--- config.mk ---
export PLATFORM = ihp-sg13g2
export DESIGN_NAME = game_ctrl_flat
export DESIGN_NICKNAME = d
export VERILOG_FILES = /design/src/rtl/game_ctrl_if.sv /design/src/rtl/game_ctrl.sv /design/src/flat_wrapper.sv
export SDC_FILE = /design/constraint.sdc
export NUM_CORES = 1
export LEC_CHECK = 0
export BUFFER_PORTS_ARGS = -buffer_cell sg13g2_buf_4
export CORE_ASPECT_RATIO = 2
export CORE_MARGIN = 17
export CORE_UTILIZATION = 45
export DETAILED_ROUTE_END_ITERATION = 16
export GPL_ROUTABILITY_DRIVEN = 0
export HOLD_SLACK_MARGIN = 0.08
export PLACE_DENSITY = 0.59
export SLEW_MARGIN = 25
export SYNTH_ARGS = -nofsm -noshare
export SYNTH_HDL_FRONTEND = slang
export SYNTH_SLANG_ARGS = --single-unit
--- constraint.sdc ---
create_clock -name clock -period 1.6 [get_ports clock]
set_input_delay 0.16 -clock clock [delete_from_list [all_inputs] [get_ports clock]]
set_output_delay 0.16 -clock clock [all_outputs]
set_load 0.02 [all_outputs]
--- src/rtl/game_ctrl_if.sv ---
// rtl/game_ctrl_if.sv - game_ctrl player inputs and game-flow outputs
interface game_ctrl_if;
    logic       start_btn;
    logic       hit_wall;
    logic       hit_body;
    logic [1:0] game_status;
    logic       step_tick;
    logic       flash_on;

    // Controller side: consumes button/collision, owns status, tick and blink
    modport master (
        input  start_btn,
        input  hit_wall,
        input  hit_body,
        output game_status,
        output step_tick,
        output flash_on
    );

    // Surrounding logic side: drives button/collision, observes game flow
    modport slave (
        output start_btn,
        output hit_wall,
        output hit_body,
        input  game_status,
        input  step_tick,
        input  flash_on
    );
endinterface

--- src/rtl/game_ctrl.sv ---
// rtl/game_ctrl.sv - snake game-flow FSM with step tick and death-flash blink
module game_ctrl #(
    parameter int INIT_CYCLES  = 4,
    parameter int STEP_CYCLES  = 25_000_000,
    parameter int FLASH_CYCLES = 300_000_000,
    parameter int FLASH_TOGGLE = 25_000_000
) (
    input  logic        clock,
    input  logic        reset,
    game_ctrl_if.master bus
);
    typedef enum logic [1:0] {
        LAUNCHING    = 2'b00,
        PLAYING      = 2'b01,
        DIE_FLASHING = 2'b10,
        INITIALIZING = 2'b11
    } state_t;

    localparam logic [31:0] INIT_LAST  = 32'(INIT_CYCLES - 1);
    localparam logic [31:0] STEP_LAST  = 32'(STEP_CYCLES - 1);
    localparam logic [31:0] FLASH_LAST = 32'(FLASH_CYCLES - 1);
    localparam logic [31:0] TGL_LAST   = 32'(FLASH_TOGGLE - 1);

    state_t      state, state_nxt;
    logic [31:0] cnt, cnt_nxt;
    logic [31:0] tgl_cnt, tgl_cnt_nxt;
    logic        step_tick_q, step_tick_nxt;
    logic        flash_q, flash_nxt;
    logic        start_d;
    // A press only counts once the button has been seen released after reset,
    // so a button held through reset release cannot launch a game.
    logic        armed;
    logic        start_rise;
    logic        die;

    assign start_rise = bus.start_btn & ~start_d & armed;
    assign die        = bus.hit_wall | bus.hit_body;

    assign bus.game_status = state;
    assign bus.step_tick   = step_tick_q;
    assign bus.flash_on    = flash_q;

    // State, shared counter, blink sub-counter and registered outputs
    always_ff @(posedge clock or negedge reset) begin
        if (!reset) begin
            state       <= LAUNCHING;
            cnt         <= '0;
            tgl_cnt     <= '0;
            step_tick_q <= 1'b0;
            flash_q     <= 1'b0;
            start_d     <= 1'b0;
            armed       <= 1'b0;
        end else begin
            state       <= state_nxt;
            cnt         <= cnt_nxt;
            tgl_cnt     <= tgl_cnt_nxt;
            step_tick_q <= step_tick_nxt;
            flash_q     <= flash_nxt;
            start_d     <= bus.start_btn;
            armed       <= armed | ~bus.start_btn;
        end
    end

    // Next state plus next values of the counters and registered outputs
    always_comb begin
        state_nxt     = state;
        cnt_nxt       = cnt + 32'd1;
        tgl_cnt_nxt   = '0;
        step_tick_nxt = 1'b0;
        flash_nxt     = 1'b0;
        case (state)
            LAUNCHING: begin
                cnt_nxt = '0;
                if (start_rise) begin
                    state_nxt = INITIALIZING;
                end
            end
            INITIALIZING: begin
                if (cnt == INIT_LAST) begin
                    state_nxt = PLAYING;
                    cnt_nxt   = '0;
                end
            end
            PLAYING: begin
                // Death wins over the step that would have been emitted
                if (die) begin
                    state_nxt = DIE_FLASHING;
                    cnt_nxt   = '0;
                    flash_nxt = 1'b1;
                end else if (cnt == STEP_LAST) begin
                    cnt_nxt       = '0;
                    step_tick_nxt = 1'b1;
                end
            end
            DIE_FLASHING: begin
                if (cnt == FLASH_LAST) begin
                    state_nxt = LAUNCHING;
                    cnt_nxt   = '0;
                end else if (tgl_cnt == TGL_LAST) begin
                    flash_nxt = ~flash_q;
                end else begin
                    tgl_cnt_nxt = tgl_cnt + 32'd1;
                    flash_nxt   = flash_q;
                end
            end
            default: begin
                state_nxt = LAUNCHING;
                cnt_nxt   = '0;
            end
        endcase
    end
endmodule

--- src/flat_wrapper.sv ---
// flat-port wrapper written by rule: the top's interface ports become plain ports
module game_ctrl_flat 
#(
    parameter int INIT_CYCLES  = 4,
    parameter int STEP_CYCLES  = 25_000_000,
    parameter int FLASH_CYCLES = 300_000_000,
    parameter int FLASH_TOGGLE = 25_000_000
)
  (clock, reset, bus_start_btn, bus_hit_wall, bus_hit_body, bus_game_status, bus_step_tick, bus_flash_on);
  game_ctrl_if bus_i ();
  input  logic clock;
  input  logic reset;
  input wire logic [$bits(bus_i.start_btn)-1:0] bus_start_btn;
  input wire logic [$bits(bus_i.hit_wall)-1:0] bus_hit_wall;
  input wire logic [$bits(bus_i.hit_body)-1:0] bus_hit_body;
  output wire logic [$bits(bus_i.game_status)-1:0] bus_game_status;
  output wire logic [$bits(bus_i.step_tick)-1:0] bus_step_tick;
  output wire logic [$bits(bus_i.flash_on)-1:0] bus_flash_on;
  assign bus_i.start_btn = bus_start_btn;
  assign bus_i.hit_wall = bus_hit_wall;
  assign bus_i.hit_body = bus_hit_body;
  assign bus_game_status = bus_i.game_status;
  assign bus_step_tick = bus_i.step_tick;
  assign bus_flash_on = bus_i.flash_on;
  game_ctrl #(.INIT_CYCLES(INIT_CYCLES), .STEP_CYCLES(STEP_CYCLES), .FLASH_CYCLES(FLASH_CYCLES), .FLASH_TOGGLE(FLASH_TOGGLE)) u_core (.clock(clock), .reset(reset), .bus(bus_i));
endmodule
==> results of run 1 <==
worst max-delay path by stage:
stage	slack, ps	endpoint	startpoint
2_1_floorplan	390	u_core.cnt[27]	u_core.cnt[18]
3_3_place_gp	120	u_core.tgl_cnt[31]	u_core.cnt[17]
3_5_place_dp	100	u_core.tgl_cnt[3]	u_core.cnt[17]
4_1_cts	80	u_core.tgl_cnt[4]	u_core.cnt[17]
5_1_grt	20	u_core.cnt[24]	u_core.cnt[18]
6_report	170	u_core.cnt[13]	u_core.cnt[18]
cells in the mapped netlist:
cell	number
a21o_1	1
a21oi_1	3
a21oi_2	1
a22oi_1	1
and2_1	11
and3_1	8
and4_1	5
buf_1	7
buf_2	3
dfrbpq_1	70
inv_1	5
mux2_1	1
nand2_1	24
nand2b_1	5
nand3_1	27
nand3b_1	2
nand4_1	27
nor2_1	71
nor2b_1	3
nor3_1	7
nor3_2	3
nor4_1	11
nor4_2	1
o21ai_1	6
or3_1	2
or3_2	1
or4_1	3
xnor2_1	14
xor2_1	46
power breakdown:
group	switching [mW]	total, mW	internal (mW)
sequential	0.0761	2.58	2.50
combinational	0.335	0.557	0.222
clock	0.606	2.12	1.51
total	1.02	5.25	4.24
critical path, stage by stage (launching register included):
cell	delay (ps)
dfrbpq_1	240
nand4_1	130
buf_1	140
nor4_1	150
nand4_1	260
a22oi_1	290
nor2_1	90
through the flow:
step                      instance area (µm²)  hold WS [ps]  total power [mW]  utilization (%)  setup WS, ps
after CTS                                7650           165              5.30             54.4          81.6
after global placement                   6830           259              3.16             48.6           122
after detailed placement                 6830           260              3.16             48.6           102
final                                    7660           170              5.25             54.5           174
after floorplan                          6480           192              2.88                -           389
after global routing                     7660           182              5.43             54.5          24.4
layout make-up:
class	instances	area (µm²)	share of cell area (%)
sequential	70	3430	44.8
inverter	5	27.2	0.355
multi-input combinational	284	2960	38.6
clock buffer	17	749	9.79
timing repair buffer	46	439	5.73
clock inverter	10	54.4	0.711
state kept, by name, summed over array words and instances, names as in the netlist:
| signal | flops |
|---|---|
| u_core.bus.flash_on | 1 |
| u_core.cnt | 32 |
| u_core.armed | 1 |
| u_core.start_d | 1 |
| u_core.bus.game_status | 2 |
| u_core.bus.step_tick | 1 |
| u_core.tgl_cnt | 32 |
timing repair:
item | 4_1_cts | 5_1_grt
resized for setup | 0 | 1
hold endpoints to repair | 2 | 0
setup endpoints to repair | 0 | 32
hold buffers | 1 | 0
cell families after synthesis:
| kind of cell | Yosys count | synth area share (%) |
|---|---|---|
| AND/OR/NAND/NOR | 211 | 29.9 |
| flip-flops | 70 | 52.9 |
| XOR/XNOR | 60 | 13.4 |
| buffers and inverters | 15 | 1.62 |
| AO/OA/AOI/OAI | 12 | 1.85 |
| multiplexers | 1 | 0.280 |
per-layer routing:
| metal | up-vias | routed length [µm] | GRT usage (%) | share of wire, % |
|---|---|---|---|---|
| Metal1 | 1451 | - | - | - |
| Metal2 | 1308 | 7120 | 20.2 | 62 |
| Metal3 | 83 | 3720 | 7.93 | 33 |
| Metal4 | 0 | 595 | 0.532 | 5.2 |
| Metal5 | - | 0 | 0 | 0 |
==> impl_metrics.toml, run 1 <==
[worst_setup_path]
arrival_ps = 1580
end_kind = "flop"
cp-start-kind = "flop"
critical_path_class = "reg -> reg"
critPathRequiredTime_ps = 1760
r2r_setup_slack_ps = 170
reg2regPathDepth = 6
rr_endpoint = "u_core.cnt[13]"
path_max_fanout = 5
r2r-start = "u_core.cnt[18]"

[clock_network]
cts_tree = "done"
htree_levels = 4
clk_pin_slew_ps = 30
cts_buffers = 17
cts_setup_buffers = 0
insertion_delay_ps = 290
cts_sinks = 70
clockBufferDepth = 2
ctsRootBufferMaster = "buf_8"

[logic_synthesis]
synthCells = 369
synthesis.nets = 374
synth_top_area_cell = "dfrbpq_1"
syn_avg_cell_area_um2 = 17.6
synth_area_mm2 = 0.00648
synth-seq-cells = 70
synth_cell_types = 29
yosysWarnings = 1
synth_top_area_share_pct = 52.9
ys_seq_area_share_pct = 52.9
synthTopCellsByArea = "dfrbpq_1 53%, xor2_1 10%, nor2_1 8.0%, nand4_1 4.5%, nand3_1 3.8%"

[cells_and_area]
fin_nets = 429
fin_cells = 432
mostFrequentLayoutCells = "71 x nor2_1, 70 x dfrbpq_1, 46 x xor2_1, 32 x buf_1"
synthToLayoutAreaGrowth_pct = 18.1
fillers = 770
layout_commonest_cell = "nor2_1"
diodes = 0
drive_above_1_share_pct = 8.56

[worst_hold_path]
whs_endpoint = "u_core.bus.step_tick"
min_delay_path_depth = 4
hp-class = "in -> reg"
hold_start = "bus_hit_body"

[floorplan]
start_util_pct = 46.1
dieArea_mm2 = 0.0242
row_count = 44
io_pins = 9
die_h_um = 204
fp.dieW_um = 119
core-area_mm2 = 0.0141
tapCellCount = 0

[routing]
drc = 0
wl_per_cell_um = 26.5
drtIter0Drc = 151
ant_nets = 0
drt-pass1-iter-count = 4
viasPerCell = 6.58
drt-total-wl_um = 11400
vias = 2842

[global_route]
grt_pass1_vias = 2748
grt_pass1_wl_um = 18000
grt_antenna_before_repair = 0
overflow = 0
grt_max_degree = 17
grt_usage_pct = 6.81

[sta]
tightest_slew_ps = 366
final_max_slew_viol_count = 0
fin_crit_sh_pct = 89.1
hold_violations = 0
clock_skew_ps = 6.71
setup_viol = 0
rsz0062_at_grt = "false"
fmax_mhz = 701
finalSetupTns_ps = 0
period_needed_ps = 1430
relSlewSlack_pct = 85.4
drv_fanout = 1

[run]
drv_cap = 0

[place]
dp_hpwl_um = 8870
io_buffers = 8
dp.cells = 404

[pwr]
power_density_mw_per_mm2 = 686
vdd_ir_drop_max_uv = 4450
leakagePower_nw = 443

[run_status]
outcome = "finished with violations"
violations = "fanout limit"
No activity file was read; power rests on OpenSTA's default activity.
==> inputs of run 2 (changes only) <==
--- a/config.mk
+++ b/config.mk
@@ -5,7 +5,8 @@
 export SDC_FILE = /design/constraint.sdc
 export NUM_CORES = 1
 export LEC_CHECK = 0
-export BUFFER_PORTS_ARGS = -buffer_cell sg13g2_buf_4
+export ABC_CLOCK_PERIOD_IN_PS = 1600
+export BUFFER_PORTS_ARGS = -buffer_cell sg13g2_buf_2
 export CORE_ASPECT_RATIO = 2
 export CORE_MARGIN = 17
 export CORE_UTILIZATION = 45
@@ -17,3 +18,4 @@
 export SYNTH_ARGS = -nofsm -noshare
 export SYNTH_HDL_FRONTEND = slang
 export SYNTH_SLANG_ARGS = --single-unit
+export TNS_END_PERCENT = 1
==> impl_metrics.toml, run 2 (synthesized netlist as in run 1, its figures left out) <==
[run_status]
outcome = "finished with violations"
violations = "fanout limit"

[worst_setup_path]
critPathRequiredTime_ps = 1770
worst-path-buf-inv = 0
path_cells = "nand4_1 -> nor4_1 -> nand4_1 -> a22oi_1 -> nor2_1"
worst-path-stages = 5
r2r_setup_slack_ps = 180
cp-start-kind = "flop"
crit_top_cell = "nand4_1"
end_kind = "flop"
arrival_ps = 1590
slowest_delay_ps = 280
critical_path_class = "reg -> reg"
cp_top_family = "simple AND/OR/NAND/NOR gates"
path_max_fanout = 5
reg2regPathDepth = 5
crit_slowest_cell = "a22oi_1"

[cells_and_area]
final_cell_area_mm2 = 0.00761
layout_commonest_cell = "nor2_1"
multi_input_area_mm2 = 0.00295
regArea_mm2 = 0.00343
synthToLayoutAreaGrowth_pct = 17.4
diodes = 0
drive_above_1_share_pct = 9.07
final_util_pct = 54.2
fin_nets = 427
fin_cells = 430
mostFrequentLayoutCells = "71 x nor2_1, 70 x dfrbpq_1, 46 x xor2_1, 28 x buf_1"
fillers = 783

[sta]
fin_crit_sh_pct = 88.8
period_needed_ps = 1420
relSlewSlack_pct = 85.7
fin_ws_ps = 180
hold_ws_ps = 120
rsz0062_at_grt = "true"
setup_viol = 0
finalSetupTns_ps = 0
clock_skew_ps = 4.84
fmax_mhz = 704
drv_fanout = 1
tightest_slew_ps = 358
hold_violations = 0
final_max_slew_viol_count = 0

[place]
io_buffers = 8
dp_hpwl_um = 8560
preCtsSetupSlack_ps = 176
detailed_place.area_mm2 = 0.00679
dp.cells = 402

[floorplan]
io_pins = 9
row_count = 44
fp.dieW_um = 119
dieArea_mm2 = 0.0242
die_h_um = 204
tapCellCount = 0
start_util_pct = 46.1
core-area_mm2 = 0.0141

[routing]
viasPerCell = 6.54
drt-total-wl_um = 11200
drt-pass1-iter-count = 4
wl_per_cell_um = 26.0
vias = 2812
drtIter0Drc = 198
ant_nets = 0
drc = 0

[clock_network]
ctsRootBufferMaster = "buf_8"
htree_levels = 4
cts_tree = "done"
clk_pin_slew_ps = 30
insertion_delay_ps = 300
clockBufferDepth = 2
cts_buffers = 17
cts_sinks = 70

[global_route]
grt_usage_pct = 7.03
grt_antenna_before_repair = 0
grt_pass1_wl_um = 18500
overflow = 0
grt_pass1_vias = 2802
grt_max_degree = 17

[pwr]
p_total_mw = 5.25
power_density_mw_per_mm2 = 690
leakagePower_nw = 443
vdd_ir_drop_max_uv = 6510

[worst_hold_path]
hp-class = "in -> async"

[run]
drv_cap = 0
-- run 2: changes by cell type in the layout (fill, tap and decap cells not counted) --
cell     delta
nand2_1     -1
buf_1       -4
buf_4       -8
nor4_1      +1
nor4_2      -1
buf_8       +1
nand2_2     +1
buf_2       +9
-- run 2: metal layers --
layer	GRT usage, %	wire length (µm)
Metal5	0	0
Metal4	0.228	591
Metal3	7.75	3520
Metal2	21.7	7070
-- run 2: worst register-to-register path, delay by kind of cell, from the launching register on --
kind             cells  stage delay [ps]
AND/OR/NAND/NOR      4              790
AO/OA/AOI/OAI        1              280
flip-flops           1              230
-- run 2: worst paths after layout --
path / to / start
max: u_core.cnt[13] / u_core.cnt[18]
min: u_core.tgl_cnt[15] / reset
max reg2reg: u_core.cnt[13] / u_core.cnt[18]
min reg2reg: u_core.armed / u_core.armed
max in group asynchronous: u_core.cnt[11] / reset
min in group clock: u_core.bus.step_tick / bus_hit_body
-- run 2: power breakdown --
part           total [mW]  internal [mW]  switching [mW]
combinational       0.546          0.206           0.340
sequential           2.57           2.50          0.0717
clock                2.13           1.51           0.616
total                5.25           4.22            1.03
-- run 2: area by class of cell --
class                   count  share of cell area (%)
clock inverters            10                   0.715
inverters                   5                   0.358
multi-input cells         284                    38.8
repair buffers             44                    5.25
flip-flops and latches     70                    45.1
clock buffers              17                    9.85
-- run 2: timing repair --
item	4_1_cts	5_1_grt
endpoints found under the setup margin	0	21
gates resized for setup	0	1
setup buffers	0	0
hold endpoints to repair	2	0
hold buffers	1	0
==> inputs of run 3 (changes only) <==
--- a/config.mk
+++ b/config.mk
@@ -5,6 +5,7 @@
 export SDC_FILE = /design/constraint.sdc
 export NUM_CORES = 1
 export LEC_CHECK = 0
+export ABC_AREA = 1
 export ABC_CLOCK_PERIOD_IN_PS = 1600
 export BUFFER_PORTS_ARGS = -buffer_cell sg13g2_buf_2
 export CORE_ASPECT_RATIO = 2
@@ -14,6 +15,8 @@
 export GPL_ROUTABILITY_DRIVEN = 0
 export HOLD_SLACK_MARGIN = 0.08
 export PLACE_DENSITY = 0.59
+export RECOVER_POWER = 25
+export SETUP_SLACK_MARGIN = 0.02
 export SLEW_MARGIN = 25
 export SYNTH_ARGS = -nofsm -noshare
 export SYNTH_HDL_FRONTEND = slang
==> impl_metrics.toml, run 3 <==
[sta]
rsz0062_at_grt = "true"
fin_ws_ps = -312
fmax_mhz = 523
clock_skew_ps = 8.83
setup_viol = 26
hold_violations = 0
tightest_slew_ps = 260
period_needed_ps = 1910
final_max_slew_viol_count = 0
hold_ws_ps = 201
drv_fanout = 1
relSlewSlack_pct = 89.6
fin_crit_sh_pct = 119

[place]
dp_hpwl_um = 9090
preCtsSetupSlack_ps = -384
detailed_place.area_mm2 = 0.00688
io_buffers = 8

[worst_setup_path]
arrival_ps = 2080
end_kind = "flop"
crit_top_cell = "nor3_2"
reg2regPathDepth = 14
worst-path-buf-inv = 1
path_cells = "nand2_2 -> nor3_2 -> nand4_1 -> nor3_2 -> nand4_1 -> nor3_2 -> nand4_1 -> nor3_2 -> nand3_1 -> buf_4 -> nor3_2 -> nand2_2 -> nand2b_2 -> nor2b_2"
rr_endpoint = "u_core.cnt[31]"
r2r-start = "u_core.cnt[0]"
r2r_setup_slack_ps = -310
path_max_fanout = 4
slowest_delay_ps = 190
cp-start-kind = "flop"
cp_top_family = "simple AND/OR/NAND/NOR gates"
crit_path_start = "u_core.cnt[0]"
critPathRequiredTime_ps = 1770
crit_slowest_cell = "dfrbpq_1"
critical_path_class = "reg -> reg"

[pwr]
vdd_ir_drop_max_uv = 10500
switchingPower_mw = 1.10
p_int_mw = 4.26
seqPwrFrac_pct = 47.7
power_density_mw_per_mm2 = 678
leakagePower_nw = 390
comb_power_share_pct = 12.6
sw_frac_of_total_pct = 20.5
clockPowerShare_pct = 39.7

[floorplan]
core-area_mm2 = 0.0134
io_pins = 9
start_util_pct = 46.5
die_h_um = 200
tapCellCount = 0
fp.dieW_um = 117
dieArea_mm2 = 0.0235
row_count = 43

[logic_synthesis]
yosysMostFrequentCell = "nor2_1"
synth_area_mm2 = 0.00624
synthTopCellsByArea = "dfrbpq_1 55%, nor2_1 9.1%, nor3_1 8.1%, inv_1 5.4%, nand2_1 5.2%"
synth_cell_types = 26
yosysWarnings = 1
ys_seq_area_share_pct = 55.0
synthCells = 411
synth-seq-cells = 70
synth_top_area_cell = "dfrbpq_1"
synth.top_cells.by_count = "78 x nor2_1, 70 x dfrbpq_1, 62 x inv_1, 56 x nor3_1, 45 x nand2_1"
syn_avg_cell_area_um2 = 15.2
synthesis.nets = 416
synth_top_area_share_pct = 55.0
synth_top_flop_cell = "dfrbpq_1"

[global_route]
grt_usage_pct = 7.34
grt_antenna_before_repair = 0
grt_pass1_wl_um = 18500
grt_max_degree = 17
grt_pass1_vias = 2887
overflow = 0

[routing]
drt-pass1-iter-count = 4
drc = 0
viasPerCell = 5.90
ant_nets = 0
drtIter0Drc = 213
drt-total-wl_um = 11700
wl_per_cell_um = 22.2
vias = 3104

[clock_network]
cts_sinks = 70
ctsRootBufferMaster = "buf_8"
htree_levels = 4
insertion_delay_ps = 300
clockBufferDepth = 2
cts_buffers = 17
cts_tree = "done"
clk_pin_slew_ps = 30

[cells_and_area]
drive_above_1_share_pct = 16.3
synthToLayoutAreaGrowth_pct = 26.5
fillers = 726
layout_commonest_cell = "buf_1"
fin_nets = 523
diodes = 0
mostFrequentLayoutCells = "71 x buf_1, 70 x inv_1, 70 x nor2_1, 68 x dfrbpq_1, 50 x nor3_1"
final_cell_area_mm2 = 0.00789

[run]
drv_cap = 0

[worst_hold_path]
hp-class = "in -> reg"
min_delay_path_depth = 4
hold_start = "bus_hit_body"
whs_endpoint = "u_core.bus.step_tick"

[run_status]
outcome = "finished with violations"
violations = "fanout limit, setup timing"
run 3: cell type report:
cell class / count / area [µm²] / share of cell area (%)
clock buffers: 17 / 749 / 9.50
clock inverters: 10 / 54.4 / 0.690
inverters: 64 / 356 / 4.51
multi-input cells: 274 / 2580 / 32.7
flip-flops and latches: 70 / 3430 / 43.5
repair buffers: 91 / 720 / 9.13
run 3: cell families (layout without fill, tap and decap cells):
| family | Yosys count | count (layout) | synth area share (%) |
|---|---|---|---|
| AOI/OAI and AO/OA | 19 | 19 | 2.88 |
| xor gates and xnor gates | 3 | 3 | 0.698 |
| buffers and inverters | 67 | 182 | 5.99 |
| DFF | 70 | 70 | 55.0 |
| and+or+nand+nor | 252 | 252 | 35.4 |
run 3: worst max-delay path by stage:
stage | endpoint | slack [ps] | cells past startpoint
finish | u_core.cnt[31] | -310 | 14
floorplan | u_core.cnt[31] | -420 | 13
global placement | u_core.tgl_cnt[31] | -360 | 18
CTS | u_core.tgl_cnt[30] | -350 | 19
global route | u_core.cnt[31] | -480 | 14
detailed placement | u_core.tgl_cnt[23] | -380 | 20
run 3: per-stage QoR:
step                      power [mW]  TNS (ps)  cells  utilization (%)
after floorplan                 2.92     -6340    411                -
after global placement          3.23     -5820    493             51.3
after detailed placement        3.23     -6770    493             51.3
after CTS                       5.38     -5800    524             58.3
after global routing            5.56     -8660    526             58.8
final                           5.35     -4330    526             58.8
run 3: per-layer routing:
| metal | track usage (%) | vias to the layer above | routed length [µm] |
|---|---|---|---|
| Metal1 | - | 1638 | - |
| Metal2 | 24.0 | 1371 | 7460 |
| Metal3 | 7.67 | 95 | 3580 |
| Metal4 | 0 | 0 | 630 |
| Metal5 | 0 | - | 0 |
run 3: power by group through the flow:
| stage | Clock (mW) | Sequential, mW | Combinational [mW] |
|---|---|---|---|
| floorplan | 0 | 2.59 | 0.335 |
| global placement | 0 | 2.57 | 0.659 |
| detailed placement | 0 | 2.57 | 0.662 |
| CTS | 2.16 | 2.55 | 0.668 |
| global route | 2.25 | 2.56 | 0.756 |
| finish | 2.12 | 2.56 | 0.673 |
run 3: worst min-delay path: stages:
cell and delay, ps:
buf_2 50, nor2_1 60, nor2b_1 110, nor2b_1 80
run 3: repair_timing:
action	in CTS	in global routing
gates resized for setup	23	16
setup buffers	3	2
hold buffers	1	0
endpoints found under the hold margin	2	0
endpoints found under the setup margin	30	51
pin swaps	5	2
